## config.mk

```make
export PLATFORM = ihp-sg13g2
export DESIGN_NAME = satd_block_ctrl
export DESIGN_NICKNAME = d
export VERILOG_FILES = /design/src/rtl/satd_pkg.sv /design/src/rtl/satd_lat_pipe.sv /design/src/rtl/satd_block_ctrl.sv
export SDC_FILE = /design/constraint.sdc
export NUM_CORES = 1
export LEC_CHECK = 0
export BUFFER_PORTS_ARGS = -buffer_cell sg13g2_buf_2
export CORE_ASPECT_RATIO = 0.8
export CORE_MARGIN = 25
export CORE_UTILIZATION = 35
export CTS_BUF_LIST = sg13g2_buf_2
export DETAILED_ROUTE_END_ITERATION = 10
export PLACE_DENSITY = 0.65
export SYNTH_ARGS = -nofsm -noshare
export SYNTH_HDL_FRONTEND = slang
export SYNTH_SLANG_ARGS = --single-unit
```

## constraint.sdc

```tcl
create_clock -name clk -period 2.8 [get_ports clk]
set_input_delay 0.28 -clock clk [delete_from_list [all_inputs] [get_ports clk]]
set_output_delay 0.28 -clock clk [all_outputs]
set_load 0.05 [all_outputs]
```

## src/rtl/satd_pkg.sv

```systemverilog
// Shared definitions for the SATD sequencing controller: FSM encoding,
// default block height and the row-index width helper.
package satd_pkg;

    localparam int SATD_ROWS_DEF = 4;

    localparam logic [2:0] ST_IDLE  = 3'd0;
    localparam logic [2:0] ST_CLEAR = 3'd1;
    localparam logic [2:0] ST_RUN   = 3'd2;
    localparam logic [2:0] ST_DRAIN = 3'd3;
    localparam logic [2:0] ST_DONE  = 3'd4;

    typedef enum logic [2:0] {
        S_IDLE  = ST_IDLE,
        S_CLEAR = ST_CLEAR,
        S_RUN   = ST_RUN,
        S_DRAIN = ST_DRAIN,
        S_DONE  = ST_DONE
    } satd_state_t;

    function automatic int row_idx_w(input int rows);
        return (rows > 1) ? $clog2(rows) : 1;
    endfunction

endpackage

```

## src/rtl/satd_lat_pipe.sv

```systemverilog
// DEPTH-stage 1-bit delay line with synchronous clear; aligns the
// block-finished event with the accumulator output.
module satd_lat_pipe #(
    parameter int DEPTH = 3
) (
    input  logic clk,
    input  logic clr,
    input  logic din,
    output logic dout
);

    logic [DEPTH-1:0] pipe_reg;
    logic [DEPTH-1:0] pipe_next;

    assign pipe_next[0] = din;

    genvar gi;
    generate
        for (gi = 1; gi < DEPTH; gi++) begin : g_stage
            assign pipe_next[gi] = pipe_reg[gi-1];
        end
    endgenerate

    always_ff @(posedge clk) begin
        if (clr) begin
            pipe_reg <= '0;
        end else begin
            pipe_reg <= pipe_next;
        end
    end

    assign dout = pipe_reg[DEPTH-1];

endmodule

```

## src/rtl/satd_block_ctrl.sv

```systemverilog
// Job sequencer for the diff -> Hadamard -> accumulate SATD datapath:
// start/done job interface, row handshake and latency-aligned result strobes.
module satd_block_ctrl
    import satd_pkg::*;
#(
    parameter int ROWS     = SATD_ROWS_DEF,
    parameter int NB_W     = 8,
    parameter int PIPE_LAT = 3
) (
    input  logic                        clk,
    input  logic                        rst,
    input  logic                        start,
    input  logic [NB_W-1:0]             n_blocks,
    input  logic                        in_valid,
    output logic                        in_ready,
    output logic                        enable_diff,
    output logic                        reset_diff,
    output logic                        acc_clear,
    output logic [row_idx_w(ROWS)-1:0]  row_idx,
    output logic [NB_W-1:0]             blk_idx,
    output logic                        satd_valid,
    output logic                        busy,
    output logic                        done
);

    localparam int RW = row_idx_w(ROWS);
    localparam int DW = $clog2(PIPE_LAT + 1);
    localparam logic [RW-1:0] ROW_LAST   = RW'(ROWS - 1);
    localparam logic [DW-1:0] DRAIN_LAST = DW'(PIPE_LAT - 1);

    satd_state_t     state_reg, state_next;
    logic [NB_W-1:0] nblk_reg,  nblk_next;
    logic [RW-1:0]   row_reg,   row_next;
    logic [NB_W-1:0] blk_reg,   blk_next;
    logic [DW-1:0]   drain_reg, drain_next;

    logic last_row;
    logic blk_last;
    logic blk_done;

    always_ff @(posedge clk) begin
        if (rst) begin
            state_reg <= S_IDLE;
            nblk_reg  <= '0;
            row_reg   <= '0;
            blk_reg   <= '0;
            drain_reg <= '0;
        end else begin
            state_reg <= state_next;
            nblk_reg  <= nblk_next;
            row_reg   <= row_next;
            blk_reg   <= blk_next;
            drain_reg <= drain_next;
        end
    end

    assign last_row = (row_reg == ROW_LAST);
    // Compared against the latched count so n_blocks = 2^NB_W-1 still terminates.
    assign blk_last = (blk_reg == nblk_reg - NB_W'(1));
    assign blk_done = (state_reg == S_RUN) & in_valid & last_row;

    always_comb begin
        state_next = state_reg;
        nblk_next  = nblk_reg;
        row_next   = row_reg;
        blk_next   = blk_reg;
        drain_next = drain_reg;
        in_ready   = 1'b0;
        reset_diff = 1'b0;
        acc_clear  = 1'b0;
        busy       = 1'b1;
        done       = 1'b0;

        case (state_reg)
            S_IDLE: begin
                busy = 1'b0;
                if (start) begin
                    if (n_blocks != '0) begin
                        nblk_next  = n_blocks;
                        state_next = S_CLEAR;
                    end else begin
                        state_next = S_DONE;
                    end
                end
            end
            S_CLEAR: begin
                reset_diff = 1'b1;
                acc_clear  = 1'b1;
                row_next   = '0;
                blk_next   = '0;
                state_next = S_RUN;
            end
            S_RUN: begin
                in_ready = 1'b1;
                if (in_valid) begin
                    // Block 0 was already cleared in CLEAR.
                    acc_clear = (row_reg == '0) && (blk_reg != '0);
                    if (last_row) begin
                        row_next = '0;
                        if (blk_last) begin
                            drain_next = '0;
                            state_next = S_DRAIN;
                        end else begin
                            blk_next = blk_reg + NB_W'(1);
                        end
                    end else begin
                        row_next = row_reg + RW'(1);
                    end
                end
            end
            S_DRAIN: begin
                if (drain_reg == DRAIN_LAST) begin
                    state_next = S_DONE;
                end else begin
                    drain_next = drain_reg + DW'(1);
                end
            end
            S_DONE: begin
                done       = 1'b1;
                state_next = S_IDLE;
            end
            default: begin
                state_next = S_IDLE;
            end
        endcase
    end

    assign enable_diff = in_valid & in_ready;
    assign row_idx     = row_reg;
    assign blk_idx     = blk_reg;

    satd_lat_pipe #(
        .DEPTH(PIPE_LAT)
    ) u_lat_pipe (
        .clk (clk),
        .clr (rst),
        .din (blk_done),
        .dout(satd_valid)
    );

endmodule

```

==> results of run 1 <==
[routing by layer]
layer / GRT usage / vias to the layer above
Metal1: - / 854
Metal2: 0.0974 / 690
Metal3: 0.0761 / 26
Metal4: 0 / 0
Metal5: 0 / -
[final timing paths]
kind	startpoint	to	slack, ns	cells past startpoint
max	nblk_reg[0]	blk_idx[3]	0.99	8
min	rst	row_idx[1]	0.20	2
max reg2reg	nblk_reg[0]	blk_idx[3]	0.99	8
min reg2reg	u_lat_pipe.pipe_reg[1]	u_lat_pipe.pipe_reg[2]	0.27	1
[Yosys cell counts (all sizes together) (3+ instances only)]
master / count
or2: 4
nor2b: 8
nor2: 17
nor3: 6
and2: 12
xnor2: 4
nand2b: 7
a21oi: 12
nand3: 10
inv: 10
nand4: 11
nand2: 18
nor4: 9
buf: 8
mux2: 9
or4: 5
o21ai: 13
or3: 3
a221oi: 4
dfrbpq: 26
and4: 4
[cells by family (layout without fill, tap and decap cells)]
| family | count (synthesis) | count (layout) | synth area share |
|---|---|---|---|
| simple gates | 115 | 115 | 0.358 |
| mux | 9 | 9 | 0.0537 |
| compound gates | 30 | 30 | 0.0962 |
| flops | 26 | 26 | 0.414 |
| other cells | 1 | 26 | 0.00236 |
| xor+xnor | 6 | 6 | 0.0283 |
| buf+inv | 18 | 56 | 0.0472 |
[critical path, stage by stage (launching register included)]
cell and delay, ns:
dfrbpq_1 0.25, or4_1 0.30, nor4_2 0.13, nor2_1 0.07, a221oi_1 0.31, or2_1 0.22, buf_1 0.17, and4_1 0.18
o21ai_1 0.06
[power by group through the flow]
stage	Combinational, mW	Clock (mW)	Sequential [mW]
after global routing	0.161	0.147	0.532
after global placement	0.144	0	0.544
after detailed placement	0.146	0	0.544
after CTS	0.146	0.130	0.531
final	0.146	0.124	0.532
after floorplan	0.112	0	0.542
[per-stage QoR]
step,cell area (sq um),setup WS (ns),power [mW],hold WS [ns]
floorplan,3260,1.30,0.654,0.246
global placement,3500,1.10,0.688,0.247
detailed placement,3500,1.04,0.691,0.253
CTS,3560,1.01,0.808,0.200
global route,3560,0.886,0.841,0.183
finish,3560,0.990,0.802,0.205
[area by class of cell]
class,count,share of cell area
clock inverters,2,0.00306
repair buffers,39,0.0939
clock buffers,5,0.0128
tie cells,26,0.0531
flip-flops and latches,26,0.358
inverters,10,0.0153
multi-input cells,160,0.464
==> flow_metrics.py, run 1 <==
metrics = {
    "power_and_ir_drop": {
        "p_leak_nw": 305,
        "internal_power_uw": 616,
        "p_sw_frac": 0.232,
        "ir_drop_mv": 1.45,
        "p_switching_uw": 186,
        "power.density_nw_per_um2": 226,
        "p_seq_frac": 0.663,
        "power_frac_comb": 0.182,
        "clockPowerShare": 0.155,
    },
    "sta": {
        "tns_ns": 0,
        "hold_viol": 0,
        "slew_violations": 0,
        "fin_crit_sh": 0.646,
        "drv_fanout": 0,
        "final.min_clock_period_ns": 1.81,
        "slew_headroom": 0.754,
        "setup-violations-final": 0,
        "grt_setup_unrepaired": "false",
        "finClkSkew_ns": 0.0178,
        "tightest_slew_ns": 0.616,
        "fmax_mhz": 552,
    },
    "finish": {
        "final_cells": 268,
        "final_layout_size_suffix_gt1_frac": 0.146,
        "fillers": 520,
        "utilization": 0.430,
        "syn_to_final_growth_pct": 15.6,
        "multi_input_area_sq_um": 1650,
        "fin_nets": 280,
        "seq_area_sq_um": 1270,
        "final_cell_mix": "33 x buf_2, 26 x dfrbpq_1, 26 x tiehi, 18 x nand2_1, 15 x nor2_1",
        "final_common_cell": "buf_2",
        "diodes": 0,
    },
    "global_route": {
        "grt_max_degree": 9,
        "track_usage": 0.0428,
        "grt_remaining_overflow": 0,
        "grt_pass1_wl_um": 10100,
        "antenna_found_initial": 0,
        "grt_pass1_vias": 1643,
    },
    "logic_synthesis": {
        "syn_area_per_cell_sq_um": 15.0,
        "ys_types": 33,
        "synthCells": 205,
        "yosysWarnings": 1,
        "synthTopCellsByArea": "dfrbpq_1 41%, mux2_1 4.7%, nand2_1 4.2%, nand4_1 3.9%, o21ai_1 3.8%",
        "ys_ff_latch": 26,
        "synth_top_area_share": 0.414,
        "synth_flop_cell": "dfrbpq_1",
        "ys_seq_area_frac": 0.414,
        "syn_area_sq_um": 3080,
        "synth_top_area_cell": "dfrbpq_1",
    },
    "place": {
        "hpwl_um": 5060,
        "gp_congestion": 0.493,
        "io_buffers": 28,
        "place_inst": 261,
    },
    "clocking": {
        "hold_buffers": 0,
        "cts_tree": "built",
        "cts_resized": 0,
        "htreeDepth": 2,
        "clk_latency_ns": 0.22,
        "cts_setup_buffers": 0,
        "clockBufferDepth": 2,
        "cts_made_buffers": 5,
        "cts_sinks": 26,
        "clkTransAtPathRegs_ns": 0.09,
        "root_buffer": "buf_2",
    },
    "floorplanning": {
        "die_area_sq_um": 20700,
        "die_w_um": 155,
        "start_util": 0.372,
        "core_area_sq_um": 8270,
        "die_y_um": 134,
        "rows": 21,
        "num_io_pins": 29,
        "taps": 0,
    },
    "critical_path": {
        "path_class": "flop to flop",
        "end_kind": "flop",
        "start_kind": "flop",
        "crit_fanout": 6,
        "crit_arrival_ns": 1.91,
        "required_ns": 2.90,
    },
    "routing": {
        "dr_wl_metal4_um": 100,
        "viasPerCell": 5.86,
        "wl_metal3_um": 3080,
        "wl_per_cell_um": 23.5,
        "drc_errors": 0,
        "drtAntennaViolNets": 0,
        "vias": 1570,
        "wl_metal2_um": 3120,
        "initialDrtViolationCount": 134,
        "top_layer": "Metal4",
        "firstDrtPassIters": 4,
        "routed_wl_um": 6300,
    },
    "worst_hold_path": {
        "hold_path_class": "input pin to flop",
    },
    "run_status": {
        "outcome": "completed",
    },
    "flow_run": {
        "cap_violations": 0,
    },
}
Power figures use the tool's default switching activity.
==> run 2, diff against run 1 <==
clock period = 1.8 ns   (was 2.8 ns; I/O delays follow)
==> flow_metrics.py, run 2 (synthesis gave the netlist of run 1 again) <==
metrics = {
    "power_and_ir_drop": {
        "power.density_nw_per_um2": 350,
        "p_leak_nw": 304,
        "ir_drop_mv": 3.11,
    },
    "place": {
        "io_buffers": 28,
        "hpwl_um": 4930,
        "gp_congestion": 0.489,
        "place_inst": 262,
    },
    "sta": {
        "fmax_mhz": 618,
        "final.min_clock_period_ns": 1.62,
        "tns_ns": 0,
        "setup-violations-final": 0,
        "slew_violations": 0,
        "slew_headroom": 0.747,
        "fin_crit_sh": 0.898,
        "grt_setup_unrepaired": "false",
        "finClkSkew_ns": 0.0290,
        "hold_viol": 0,
        "tightest_slew_ns": 0.634,
        "drv_fanout": 0,
    },
    "routing": {
        "wl_per_cell_um": 22.8,
        "drc_errors": 0,
        "viasPerCell": 5.83,
        "initialDrtViolationCount": 124,
        "firstDrtPassIters": 4,
        "drtAntennaViolNets": 0,
        "vias": 1567,
        "routed_wl_um": 6130,
    },
    "floorplanning": {
        "num_io_pins": 29,
        "core_area_sq_um": 8270,
        "die_w_um": 155,
        "taps": 0,
        "rows": 21,
        "die_area_sq_um": 20700,
        "start_util": 0.372,
        "die_y_um": 134,
    },
    "run_status": {
        "outcome": "completed",
    },
    "critical_path": {
        "crit_fanout": 7,
        "cp_cell_sequence": "or4_1, xor2_1, a221oi_1, or3_1, or2_1, buf_1, nand4_1, nand2b_1",
        "crit_path_top_delay_cell": "or4_1",
        "r2r_cells": 8,
        "r2r_start": "nblk_reg[0]",
        "path_class": "flop to flop",
        "required_ns": 1.88,
        "crit_arrival_ns": 1.70,
        "regToRegEndpoint": "blk_idx[5]",
        "rrSetupSlack_ns": 0.18,
        "start_kind": "flop",
        "end_kind": "flop",
        "critPathTopFamily": "simple AND/OR/NAND/NOR gates",
        "max_stage_delay_ns": 0.30,
        "crit_buf_inv": 1,
    },
    "flow_run": {
        "cap_violations": 0,
    },
    "finish": {
        "final_common_cell": "buf_2",
        "syn_to_final_growth_pct": 16.0,
        "final_cells": 269,
        "final_layout_size_suffix_gt1_frac": 0.149,
        "final_cell_mix": "33 x buf_2, 26 x dfrbpq_1, 26 x tiehi, 17 x nand2_1, 15 x nor2_1",
        "diodes": 0,
        "fin_nets": 281,
    },
    "worst_hold_path": {
        "min_path_cells": 2,
        "hold_path_class": "input pin to flop",
        "hold_end": "row_idx[1]",
        "hold_path.startpoint": "rst",
    },
    "clocking": {
        "clk_latency_ns": 0.22,
        "cts_sinks": 26,
        "clkTransAtPathRegs_ns": 0.10,
        "cts_made_buffers": 5,
        "cts_tree": "built",
        "clockBufferDepth": 2,
        "htreeDepth": 2,
        "root_buffer": "buf_2",
    },
    "global_route": {
        "grt_max_degree": 9,
        "grt_remaining_overflow": 0,
        "grt_pass1_vias": 1629,
        "grt_pass1_wl_um": 10100,
        "track_usage": 0.0420,
        "antenna_found_initial": 0,
    },
}
[run 2: worst max path at each step]
stage,from,endpoint,slack [ns],cells past startpoint
after CTS,state_reg[0],acc_clear,0.14,7
after global placement,nblk_reg[0],blk_idx[5],0.27,8
after global routing,nblk_reg[1],blk_idx[3],0.03,8
final,nblk_reg[0],blk_idx[5],0.18,8
after detailed placement,nblk_reg[0],blk_idx[0],0.21,8
after floorplan,blk_idx[0],state_reg[0],0.30,8
[run 2: per-stage QoR]
step / setup WS, ns / cell area (sq um) / hold WS (ns) / total power, mW / util
3_5_place_dp: 0.208 / 3510 / 0.251 / 1.08 / 0.424
3_3_place_gp: 0.267 / 3510 / 0.250 / 1.07 / 0.424
2_1_floorplan: 0.297 / 3260 / 0.246 / 1.02 / -
4_1_cts: 0.144 / 3560 / 0.0950 / 1.26 / 0.431
5_1_grt: 0.0285 / 3570 / 0.0831 / 1.31 / 0.431
6_report: 0.183 / 3570 / 0.0982 / 1.25 / 0.431
[run 2: power by group]
group | internal (mW) | switching [mW]
registers | 0.805 | 0.0222
logic | 0.0961 | 0.135
clock network | 0.0597 | 0.129
total | 0.961 | 0.286
[run 2: repair_timing]
item | CTS | global route
endpoints found under the setup margin | 0 | 1
setup buffers | 0 | 0
gates resized for setup | 0 | 1
hold buffers | 0 | 0
[run 2: area by class of cell]
type,count,area (sq um)
fill,524,4700
inverter,10,54.4
clock inverter,2,10.9
sequential,26,1270
clock buffer,5,45.4
tie,26,189
timing repair buffer,40,341
multi-input combinational,160,1650
[run 2: routing by layer]
layer	GRT usage	wire [um]	vias up
Metal3	0.0737	2960	39
Metal1	-	-	855
Metal2	0.0965	2970	673
Metal5	0	0	-
Metal4	0	202	0
==> run 3, diff against run 2 <==
--- a/config.mk
+++ b/config.mk
@@ -8,3 +8,4 @@
 export BUFFER_PORTS_ARGS = -buffer_cell sg13g2_buf_2
-export CORE_ASPECT_RATIO = 0.8
+export CAP_MARGIN = 0
+export CORE_ASPECT_RATIO = 0.7
 export CORE_MARGIN = 25
==> constraint.sdc (replaced) <==
create_clock -name clk -period 1.8 [get_ports clk]
set_input_delay 0.09 -clock clk [delete_from_list [all_inputs] [get_ports clk]]
set_output_delay 0.09 -clock clk [all_outputs]
set_load 0.05 [all_outputs]
==> flow_metrics.py, run 3 (synthesis gave the netlist of run 1 again) <==
metrics = {
    "sta": {
        "slew_violations": 0,
        "final.min_clock_period_ns": 1.61,
        "slew_headroom": 0.772,
        "finalWorstSetupSlack_ns": 0.194,
        "setup-violations-final": 0,
        "tns_ns": 0,
        "holdWs_ns": 0.0339,
        "hold_viol": 0,
        "grt_setup_unrepaired": "false",
        "fin_crit_sh": 0.892,
        "drv_fanout": 0,
        "tightest_slew_ns": 0.572,
        "fmax_mhz": 623,
        "finClkSkew_ns": 0.0114,
    },
    "finish": {
        "fin_nets": 281,
        "final_common_cell": "buf_2",
        "final_cells": 269,
        "diodes": 0,
        "syn_to_final_growth_pct": 15.9,
        "final_cell_mix": "34 x buf_2, 26 x dfrbpq_1, 26 x tiehi, 18 x nand2_1, 15 x nor2_1",
        "final_layout_size_suffix_gt1_frac": 0.149,
    },
    "global_route": {
        "grt_remaining_overflow": 0,
        "grt_util_metal4": 0,
        "antenna_found_initial": 0,
        "grt_pass1_wl_um": 10100,
        "use_metal3": 0.0716,
        "grt_max_degree": 9,
        "globalRoutemetal2Util": 0.103,
        "grt.busiest_layer": "Metal2",
        "track_usage": 0.0427,
        "grt_pass1_vias": 1592,
    },
    "critical_path": {
        "regToRegEndpoint": "state_reg[0]",
        "rrSetupSlack_ns": 0.19,
        "path_class": "flop to flop",
        "critPathLaunch": "nblk_reg[1]",
        "end_kind": "flop",
        "r2r_cells": 8,
        "required_ns": 1.91,
        "r2r_start": "nblk_reg[1]",
        "crit_arrival_ns": 1.72,
        "start_kind": "flop",
        "crit_fanout": 8,
    },
    "floorplanning": {
        "die_w_um": 162,
        "core_area_sq_um": 8420,
        "start_util": 0.365,
        "die_y_um": 128,
        "rows": 20,
        "die_area_sq_um": 20800,
        "taps": 0,
        "num_io_pins": 29,
    },
    "clocking": {
        "root_buffer": "buf_2",
        "cts_sinks": 26,
        "clockBufferDepth": 2,
        "clkTransAtPathRegs_ns": 0.08,
        "clk_latency_ns": 0.22,
        "cts_setup_buffers": 0,
        "hold_buffers": 0,
        "cts_made_buffers": 5,
        "cts_tree": "built",
        "htreeDepth": 2,
    },
    "routing": {
        "drc_errors": 0,
        "drtAntennaViolNets": 0,
        "vias": 1576,
        "viasPerCell": 5.86,
        "firstDrtPassIters": 4,
        "routed_wl_um": 6250,
        "wl_per_cell_um": 23.2,
        "initialDrtViolationCount": 148,
    },
    "power_and_ir_drop": {
        "p_leak_nw": 313,
        "ir_drop_mv": 1.80,
        "power.density_nw_per_um2": 350,
    },
    "place": {
        "pre_cts_ws_ns": 0.176,
        "hpwl_um": 5080,
        "io_buffers": 28,
        "gp_congestion": 0.479,
        "place_inst": 262,
    },
    "worst_hold_path": {
        "hold_path_class": "input pin to flop",
        "min_path_cells": 2,
        "hold_end": "drain_reg[0]",
        "hold_path.startpoint": "rst",
    },
    "run_status": {
        "outcome": "completed",
    },
    "flow_run": {
        "cap_violations": 0,
    },
}
[run 3: layout make-up]
class                           count  area, sq um
Tie cell                           26          189
Timing Repair Buffer               40          343
Clock buffer                        5         45.4
Inverter                           10         54.4
Fill cell                         537         4850
Clock inverter                      2         10.9
Multi-Input combinational cell    160         1650
Sequential cell                    26         1270
[run 3: how the worst max path moves through the flow]
stage                         to  slack, ns  cells past startpoint
finish              state_reg[0]       0.19                      8
global route          blk_idx[6]       0.07                      8
CTS                 state_reg[0]       0.15                      8
detailed placement  state_reg[0]       0.18                      8
global placement      blk_idx[0]       0.25                      8
floorplan           state_reg[0]       0.30                      8
[run 3: routing by layer]
metal	vias to the layer above	routed length [um]
Metal2	693	3220
Metal4	0	122
Metal5	-	0
Metal3	28	2910
Metal1	855	-
[run 3: report_power, final]
group	total [mW]	internal [mW]	switching (mW)
Combinational	0.231	0.0957	0.136
Clock	0.187	0.0594	0.127
Sequential	0.829	0.806	0.0223
Total	1.25	0.961	0.285
[run 3: repair_timing]
item,CTS,global route
resized for setup,0,1
endpoints found under the setup margin,0,1
hold endpoints to repair,0,0
[run 3: stage by stage]
stage          total power [mW]   util  instance area, sq um
2_1_floorplan              1.02      -                  3260
3_3_place_gp               1.07  0.417                  3510
3_5_place_dp               1.08  0.417                  3510
4_1_cts                    1.26  0.423                  3560
5_1_grt                    1.31  0.423                  3570
6_report                   1.25  0.423                  3570
[run 3: critical path, cell delays in order (launching register included)]
cell and delay (ns):
dfrbpq_1 0.24, or4_1 0.30, nor2_1 0.09, a221oi_1 0.09
or3_1 0.21, or2_1 0.17, buf_2 0.14, o21ai_1 0.11
and3_1 0.14
